[src/rtl/gemm_tile_scheduler.sv]
// gemm_tile_scheduler: walks an MxNxK GEMM as TILE-sized (m,n,k) tiles and issues one command per tile
// Ports:
//   clk, rst_n                      clock, asynchronous active-low reset
//   start                           one-cycle launch; config inputs are latched on it
//   matrix_m/n/k, data_format       GEMM dimensions and A/B element format
//   accumulate_mode                 1 = add onto existing C
//   addr_a/b/c_base                 operand base byte addresses
//   cmd_*                           tile command (valid/ready handshake)
//   tile_done                       one pulse per completed command
//   busy, done, cycles_counter      job status back to the config block
module gemm_tile_scheduler #(
    parameter int ADDR_WIDTH      = 32,
    parameter int TILE            = 16,
    parameter int MAX_OUTSTANDING = 4
) (
    input  logic                  clk,
    input  logic                  rst_n,
    input  logic                  start,
    input  logic [15:0]           matrix_m,
    input  logic [15:0]           matrix_n,
    input  logic [15:0]           matrix_k,
    input  logic [1:0]            data_format,
    input  logic                  accumulate_mode,
    input  logic [ADDR_WIDTH-1:0] addr_a_base,
    input  logic [ADDR_WIDTH-1:0] addr_b_base,
    input  logic [ADDR_WIDTH-1:0] addr_c_base,
    output logic                  cmd_valid,
    input  logic                  cmd_ready,
    output logic [ADDR_WIDTH-1:0] cmd_addr_a,
    output logic [ADDR_WIDTH-1:0] cmd_addr_b,
    output logic [ADDR_WIDTH-1:0] cmd_addr_c,
    output logic [7:0]            cmd_rows,
    output logic [7:0]            cmd_cols,
    output logic [7:0]            cmd_depth,
    output logic                  cmd_acc_init,
    output logic                  cmd_last_k,
    input  logic                  tile_done,
    output logic                  busy,
    output logic                  done,
    output logic [31:0]           cycles_counter
);
    localparam int TSH = $clog2(TILE);
    localparam logic [15:0] T16 = 16'(TILE);
    localparam logic [ADDR_WIDTH-1:0] TA = ADDR_WIDTH'(TILE);
    localparam logic [3:0] MAXO = 4'(MAX_OUTSTANDING);

    typedef enum logic [2:0] {S_IDLE, S_SETUP, S_ISSUE, S_DRAIN, S_DONE} state_t;
    state_t state, state_nx;

    logic [15:0] m_r, n_r, k_r, mt, nt, kt, tmt, tnt, tkt, rm, rn, rk;
    logic [1:0] esh;
    logic acc_r, hs, dec, lm, ln, lk, load, launch;
    logic [ADDR_WIDTH-1:0] a_r, b_r, c_r;
    logic [3:0] outstanding;

    // Last-tile flags come from the remaining extent rather than tile counts;
    // t*t are the indices of the command to load next (all zero in SETUP).
    always_comb begin
        busy = state != S_IDLE;
        launch = state == S_IDLE && start;
        cmd_valid = state == S_ISSUE && outstanding < MAXO;
        hs = cmd_valid && cmd_ready;
        dec = tile_done && outstanding != 4'd0;
        lm = (m_r - (mt << TSH)) <= T16;
        ln = (n_r - (nt << TSH)) <= T16;
        lk = (k_r - (kt << TSH)) <= T16;
        load = state == S_SETUP || hs;
        tkt = (state == S_SETUP || lk) ? 16'd0 : kt + 16'd1;
        tnt = (state == S_SETUP || (lk && ln)) ? 16'd0 : lk ? nt + 16'd1 : nt;
        tmt = state == S_SETUP ? 16'd0 : (lk && ln) ? mt + 16'd1 : mt;
        rm = m_r - (tmt << TSH);
        rn = n_r - (tnt << TSH);
        rk = k_r - (tkt << TSH);
        state_nx = state;
        case (state)
            S_IDLE:  state_nx = start ? S_SETUP : S_IDLE;
            S_SETUP: state_nx = (m_r == 16'd0 || n_r == 16'd0 || k_r == 16'd0) ? S_DONE : S_ISSUE;
            S_ISSUE: state_nx = (hs && lk && ln && lm) ? S_DRAIN : S_ISSUE;
            S_DRAIN: state_nx = outstanding == 4'd0 ? S_DONE : S_DRAIN;
            default: state_nx = S_IDLE;
        endcase
    end

    always_ff @(posedge clk or negedge rst_n) begin
        if (!rst_n) begin
            state <= S_IDLE;
            {m_r, n_r, k_r, mt, nt, kt} <= '0;
            {esh, acc_r, a_r, b_r, c_r} <= '0;
            outstanding <= '0;
            done <= 1'b0;
            cycles_counter <= '0;
            {cmd_addr_a, cmd_addr_b, cmd_addr_c} <= '0;
            {cmd_rows, cmd_cols, cmd_depth, cmd_acc_init, cmd_last_k} <= '0;
        end else begin
            state <= state_nx;
            if (launch) begin
                {m_r, n_r, k_r} <= {matrix_m, matrix_n, matrix_k};
                esh <= data_format == 2'b00 ? 2'd0 : data_format == 2'b11 ? 2'd2 : 2'd1;
                acc_r <= accumulate_mode;
                {a_r, b_r, c_r} <= {addr_a_base, addr_b_base, addr_c_base};
            end
            if (load) begin
                {mt, nt, kt} <= {tmt, tnt, tkt};
                cmd_addr_a <= a_r + ((ADDR_WIDTH'(tmt) * TA * ADDR_WIDTH'(k_r) + ADDR_WIDTH'(tkt) * TA) << esh);
                cmd_addr_b <= b_r + ((ADDR_WIDTH'(tkt) * TA * ADDR_WIDTH'(n_r) + ADDR_WIDTH'(tnt) * TA) << esh);
                cmd_addr_c <= c_r + ((ADDR_WIDTH'(tmt) * TA * ADDR_WIDTH'(n_r) + ADDR_WIDTH'(tnt) * TA) << 2);
                cmd_rows <= rm > T16 ? 8'(TILE) : rm[7:0];
                cmd_cols <= rn > T16 ? 8'(TILE) : rn[7:0];
                cmd_depth <= rk > T16 ? 8'(TILE) : rk[7:0];
                cmd_acc_init <= tkt == 16'd0 && !acc_r;
                cmd_last_k <= rk <= T16;
            end
            if (hs && !dec)
                outstanding <= outstanding + 4'd1;
            else if (dec && !hs)
                outstanding <= outstanding - 4'd1;
            if (launch)
                done <= 1'b0;
            else if (state == S_DONE)
                done <= 1'b1;
            if (launch)
                cycles_counter <= '0;
            else if (busy && cycles_counter != '1)
                cycles_counter <= cycles_counter + 32'd1;
        end
    end
endmodule

[config.mk]
export PLATFORM = ihp-sg13g2
export DESIGN_NAME = gemm_tile_scheduler
export DESIGN_NICKNAME = d
export VERILOG_FILES = /design/src/rtl/gemm_tile_scheduler.sv
export SDC_FILE = /design/constraint.sdc
export NUM_CORES = 2
export LEC_CHECK = 0
export BUFFER_PORTS_ARGS = -buffer_cell sg13g2_buf_2
export CAP_MARGIN = 25
export CORE_UTILIZATION = 50
export DETAILED_ROUTE_END_ITERATION = 10
export PLACE_DENSITY = 0.72
export SYNTH_ARGS = -nofsm -noshare
export SYNTH_HDL_FRONTEND = slang
export SYNTH_SLANG_ARGS = --single-unit
[constraint.sdc]
create_clock -name clk -period 7.1 [get_ports clk]
set_input_delay 0.355 -clock clk [delete_from_list [all_inputs] [get_ports clk]]
set_output_delay 0.355 -clock clk [all_outputs]
set_load 0.02 [all_outputs]
# --- Word level (Yosys, flattened, before mapping) ---
# Cells that the tools add are included.
word_totals:
  reg_bits: 357
  output_inout_bits: 157
  word_cells: 113
classes:
  n_addsub: 18
  n_mul: 3
  magnitude_cmp: 8
  n_eq_ne: 6
  n_shift: 2
  n_mux: 21
  n_reduce_logical: 32
ops:
  columns: ["op", "count"]
  rows:
  - ["32-bit adder", 3]
  - ["16-bit subtractor", 6]
  - ["16-bit two-way mux", 5]
  - ["32-bit by 20-bit adder with 32-bit output", 2]
  - ["16-bit by 5-bit <= comparator with 1-bit output (second input constant)", 4]
  - ["16-bit logical NOT", 4]
  - ["32-bit two-way mux", 2]
  - ["32-bit by 2-bit left shift with 32-bit output", 2]
  - ["16-bit by 16-bit multiplier with 28-bit output", 2]
  - ["16-bit by 1-bit adder with 16-bit output (second input constant)", 3]
  - ["16-bit by 5-bit > comparator with 1-bit output (second input constant)", 3]
  - ["32-bit by 1-bit adder with 32-bit output (second input constant)", 1]
  - ["32-bit inequality test (second input constant)", 1]
  - ["30-bit by 20-bit adder with 30-bit output", 1]
  - ["16-bit by 16-bit multiplier with 26-bit output", 1]
  - ["8-bit two-way mux", 3]
  - ["1-bit logical AND", 12]
  - ["3-bit case mux with 4 select lines", 1]
  - ["4-bit two-way mux", 2]
  - ["3-bit by 2-bit == test with 1-bit output (second input constant)", 2]
  - ["3-bit two-way mux", 2]
  - ["2-bit nonzero test", 3]
  - ["1-bit logical OR", 5]
  - ["4-bit by 1-bit adder with 4-bit output (second input constant)", 1]
  - ["13 further kinds", 19]

# --- Depth between registers and ports, before layout ---
logic_depth:
  word_depth: 9
  ltp_mapped: 72
  mapped_depth_nobuf: 45

# --- Least setup slack after synthesis ---
# No wires, ideal clock.
synth_path:
  path_type: "reg2reg"
  from: "register nt[0]"
  to: "register cmd_addr_a[31]"
  arrival_time_ps: 7245
  required_time_ps: 6972
  setup_slack_ps: -274
  stages_incl_launch_ff: 66
  n_path_buf: 20
  synth_period_minus_slack_ps: 7374
  cell_sequence: "dfrbpq_1 buf_16 nor2b_2 a221oi_1 buf_8 or3_2 buf_8 a21o_1 a221oi_1 mux2_1 or4_1 buf_4 buf_16 buf_16 nor2_2 buf_4 mux2_1 a221oi_1 [... 30 more ...] buf_2 a21oi_1 o21ai_1 a21o_2 a221oi_1 or2_1 a221oi_1 buf_2 o21ai_1 a21o_2 buf_8 o21ai_1 or3_2 buf_8 o21ai_1 nand2_2 xnor2_1 o21ai_1"
synth_between:
  elab_chain_cells: 9
synth_rtl:
  columns: ["item", "line", "text"]
  rows:
  - ["from (decl)", "50", "logic [15:0] m_r, n_r, k_r, mt, nt, kt, tmt, tnt, tkt, rm, rn, rk;"]
  - ["from (signal assigned)", "103", "{mt, nt, kt} <= {tmt, tnt, tkt};"]
  - ["16-bit subtractor", "65", "ln = (n_r - (nt << TSH)) <= T16;"]
  - ["16-bit by 5-bit <= comparator with 1-bit output", "65", null]
  - ["1-bit logical AND", "70", "tmt = state == S_SETUP ? 16'd0 : (lk && ln) ? mt + 16'd1 : mt;"]
  - ["16-bit two-way mux (2 in a row)", "70", null]
  - ["16-bit by 16-bit multiplier with 28-bit output", "104", "cmd_addr_a <= a_r + ((ADDR_WIDTH'(tmt) * TA * ADDR_WIDTH'(k_r) + ADDR_WIDTH'(tkt) * TA) << esh);"]
  - ["32-bit by 20-bit adder with 32-bit output", "104", null]
  - ["32-bit by 2-bit left shift with 32-bit output", "104", null]
  - ["32-bit adder", "104", null]
  - ["to (signal assigned)", "104", null]
  - ["to (decl)", "29", "output logic [ADDR_WIDTH-1:0] cmd_addr_a,"]
# Every way passes these cells.
# A chain may end at the register's enable or synchronous reset.

# --- Worst setup path after layout ---
layout_path:
  from: "register k_r[4]"
  to: "register cmd_addr_c[31]"
layout_between:
  elab_chain_cells: 8
layout_rtl:
  columns: ["item", "line", "text"]
  rows:
  - ["from (decl)", "50", null]
  - ["from (signal assigned)", "97", "{m_r, n_r, k_r} <= {matrix_m, matrix_n, matrix_k};"]
  - ["16-bit subtractor *", "66", "lk = (k_r - (kt << TSH)) <= T16;"]
  - ["16-bit by 5-bit <= comparator with 1-bit output *", "66", null]
  - ["1-bit logical AND", "69, 70", null]
  - ["16-bit two-way mux (2 in a row)", "70", null]
  - ["16-bit by 16-bit multiplier with 26-bit output", "106", "cmd_addr_c <= c_r + ((ADDR_WIDTH'(tmt) * TA * ADDR_WIDTH'(n_r) + ADDR_WIDTH'(tnt) * TA) << 2);"]
  - ["30-bit by 20-bit adder with 30-bit output *", "106", null]
  - ["32-bit adder *", "106", null]
  - ["to (signal assigned)", "106", null]
  - ["to (decl)", "31", "output logic [ADDR_WIDTH-1:0] cmd_addr_c,"]
# Mark *: on every way between the ends. The rest lies on a longest branch, timed or not.

==> metrics.yaml <==
logic_synthesis:
  synth-seq-cells: 348
  synthDistinctLibCells: 48
  seq_area_frac_synth_pct: 14.34
  synth.cell_area_um2: 118900
  post_synth_inst_count: 10300
  synthesized_area_per_cell_um2: 11.55
  ys.flop_type: "sg13g2_dfrbpq_1"
  yosys_warnings: 1
worst_setup_path:
  type_of_element_capturing_the_critical_path: "flip-flop"
  required_ps: 7280
  critical_path.slowest_cell: "sg13g2_xnor2_1"
  worstSetupStartpointType: "flip-flop"
  critical_path_arrival_ps: 8160
  crit_path_frequent_cell: "sg13g2_buf_2"
  timing.critical_path.depth: 63
  path_type_of_the_worst_setup_path: "reg -> reg"
  reg2regPathDepth: 63
  crit_fanout: 7
  reg2reg_setup_slack_ps: -880
  cpLargestDelayFamily: "buffers and inverters"
  critPathBufInv: 22
  critical_path_max_stage_delay_ps: 350
placement:
  gp_congestion: 0.6994
  port-buffer-count: 299
  place.detailed.hpwl_um: 321700
  dp.cells: 12630
sta:
  fin_skew_ps: 36.96
  timing.max_slew.rel_slack_pct: 66.60
  maxClockFrequency_mhz: 125.3
  fanout_violations: 0
  period_needed_ps: 7981
  setup_viol_count_final: 24
  slew_viol_final: 0
  final-hold-violation-count: 0
  worstMarginPinSlew_ps: 837.4
  post-route-period-util_pct: 112.4
  rsz0062_at_grt: "yes"
  timing.setup.tns_ps: -13360
  setup_slack_ps: -880.8
run:
  maxCapViolCount: 0
drt:
  average_via_count_per_standard_cell: 6.525
  detailedRoute.firstIterationViolations: 8898
  drc_errors: 0
  routed_wirelength_um: 389700
  wl_per_cell_um: 29.82
  drtPass1Iterations: 5
  wl_metal3_um: 158000
  wl_metal2_um: 157900
  dr_wl_metal4_um: 66540
  vias_after_detailed_routing: 85290
  antenna_violating_nets_post_route: 0
cts:
  cts.htree.levels: 3
  hold_buffers: 0
  tritoncts: "done"
  cts_sinks: 348
  root_buf_cell: "sg13g2_buf_16"
  clk_path_buf_depth: 3
  cts_made_buffers: 53
  clk_transition_reported_paths_ps: 30
  clk-insertion-delay-late_ps: 330
floorplanning:
  die_y_um: 522.7
  initial_core_util_pct: 50.44
  num_rows: 128
  floorplan.core_area_um2: 235700
  boundaryPins: 309
  die_width_um: 522.7
  floorplan.tapcells: 0
  die_area_um2: 273200
layout:
  seq_area_um2: 17070
  drive_gt1_share_pct: 9.396
  finalNetCount: 13220
  layoutNonFillerInstCount: 13070
  multi_input_area_um2: 86730
  area_growth_pct: 18.93
  nFillCells: 13020
  num_antenna_cells: 0
pwr:
  power.density_nw_per_um2: 126.6
  p_int_uw: 9641
  worst_ir_drop_vdd_uv: 8332
  seq_power_share_pct: 22.9
  p_sw_share_pct: 46.09
  combPwrFrac_pct: 66.6
  leakagePower_uw: 6.727
  p_sw_uw: 8249
  clockPowerShare_pct: 10.4
worst_hold_path:
  worst_hold_path.num_cells: 3
  worst_hold_path_type: "in -> reg"
run_status:
  violations: "setup timing"
  run_status: "finished, violations left"
global_routing:
  grt_pass1_wl_um: 565300
  grt_antenna_before_repair: 1
  largest_net_degree_at_the_start_of_global_routing: 9
  grt.overflow.total: 0
  groute.usage.overall_pct: 17.62
  number_of_global_route_vias_before_repair: 77470
[layout make-up]
cell class | instances | area share, %
timing repair buffer | 4067 | 23.63
inverter | 274 | 1.083
sequential | 348 | 12.07
tie | 9 | 0.04619
clock buffer | 57 | 1.828
clock inverter | 1 | 0.007698
multi-input combinational | 8314 | 61.33
[kinds of logic after synthesis]
family,count (synthesis),synth area share (%)
AND/OR/NAND/NOR,4259,30.63
flip-flops,348,14.34
XOR/XNOR,1531,18.69
buffers and inverters,1635,13.32
other,1,0.006104
AO/OA/AOI/OAI,2339,19.98
multiplexers,185,3.025
[metrics by stage]
stage	hold slack, ps	total power, uW	setup slack [ps]	utilization, %	cell area, um2
floorplan	272.5	10710	-209.4	-	119000
finish	192.3	17900	-880.8	59.99	141400
detailed placement	276.6	14150	-834.7	56.85	134000
global route	95.81	18740	-1304	59.99	141400
CTS	80.07	17110	-468.1	59.28	139700
global placement	272.5	13830	-695.1	56.85	134000
[cells in the final DEF, fill, tap and decap left out, types with 107 or more instances in the layout]
cell | netlist | routed
sg13g2_nor2_1 | 905 | 885
sg13g2_buf_2 | 272 | 672
sg13g2_nand4_1 | 149 | 149
sg13g2_nor4_1 | 125 | 107
sg13g2_a21o_1 | 241 | 241
sg13g2_mux2_1 | 173 | 173
sg13g2_a21oi_1 | 688 | 644
sg13g2_buf_1 | 818 | 3199
sg13g2_nand2_1 | 1475 | 1461
sg13g2_nand3_1 | 305 | 305
sg13g2_nand2b_1 | 215 | 213
sg13g2_and2_1 | 225 | 222
sg13g2_inv_1 | 261 | 260
sg13g2_or2_1 | 163 | 163
sg13g2_xnor2_1 | 1141 | 1141
sg13g2_dfrbpq_1 | 348 | 336
sg13g2_a221oi_1 | 197 | 197
sg13g2_nor3_1 | 192 | 175
sg13g2_xor2_1 | 390 | 390
sg13g2_a22oi_1 | 209 | 209
sg13g2_nor2b_1 | 155 | 150
sg13g2_o21ai_1 | 963 | 963
[registers in the layout (all words and copies together) (netlist names), 16 cells and up]
name	cells
cmd_addr_b	32
n_r	16
m_r	16
b_r	32
mt	16
c_r	32
nt	16
cmd_addr_c	32
cmd_addr_a	32
a_r	32
k_r	16
cycles_counter	32
kt	16
[worst register-to-register path, delay by kind of cell, from the launching register on]
kind,cells,stage delay (ps)
XOR/XNOR,8,1490
flip-flops,1,180
AND/OR/NAND/NOR,14,1460
buffers and inverters,22,2390
AO/OA/AOI/OAI,19,2310
[cell usage after synthesis (173+ instances only)]
library cell	count	area, um2
sg13g2_dfrbpq_1	348	17050
sg13g2_xor2_1	390	5661
sg13g2_a21o_1	241	3061
sg13g2_nand2b_1	215	1950
sg13g2_nand2_1	1475	10700
sg13g2_a21oi_1	688	6242
sg13g2_nor2_1	905	6568
sg13g2_buf_2	272	2468
sg13g2_xnor2_1	1141	16560
sg13g2_nor3_1	192	1742
sg13g2_nand3_1	305	2767
sg13g2_buf_1	818	5937
sg13g2_o21ai_1	963	8736
sg13g2_a22oi_1	209	2267
sg13g2_and2_1	225	2041
sg13g2_a221oi_1	197	2859
sg13g2_mux2_1	173	3139
sg13g2_inv_1	261	1421
[power groups by stage]
| stage | sequential [uW] | combinational (uW) | clock (uW) |
|---|---|---|---|
| 2_1_floorplan | 4000 | 6710 | 0 |
| 3_3_place_gp | 4060 | 9760 | 0 |
| 3_5_place_dp | 4090 | 10100 | 0 |
| 4_1_cts | 4080 | 11200 | 1850 |
| 5_1_grt | 4160 | 12600 | 1930 |
| 6_report | 4110 | 11900 | 1870 |
[repair_timing]
item                                    4_1_cts  5_1_grt
endpoints found under the setup margin       22       34
pin swaps                                   210      263
setup buffers                               289      212
gates resized for setup                     174      151
[metal layers]
metal	global-route usage [%]	part of all wire [%]
Metal5	0.6372	1.9
Metal3	26.37	41
Metal4	5.794	17
Metal2	39.26	41
[path summary, 6_finish.rpt]
kind | startpoint | end
worst max-delay path | k_r[4]$_DFFE_PN0P_ | cmd_addr_c[31]$_DFFE_PN0P_
worst min-delay path | matrix_m[12] | m_r[12]$_DFFE_PN0P_
worst max register to register | k_r[4]$_DFFE_PN0P_ | cmd_addr_c[31]$_DFFE_PN0P_
worst min register to register | cmd_addr_b[31]$_DFFE_PN0P_ | cmd_addr_b[31]$_DFFE_PN0P_
max in group asynchronous | rst_n | a_r[11]$_DFFE_PN0P_
min in group asynchronous | rst_n | cycles_counter[29]$_DFFE_PN0P_
Note: power is estimated with default switching activity, not from simulation.
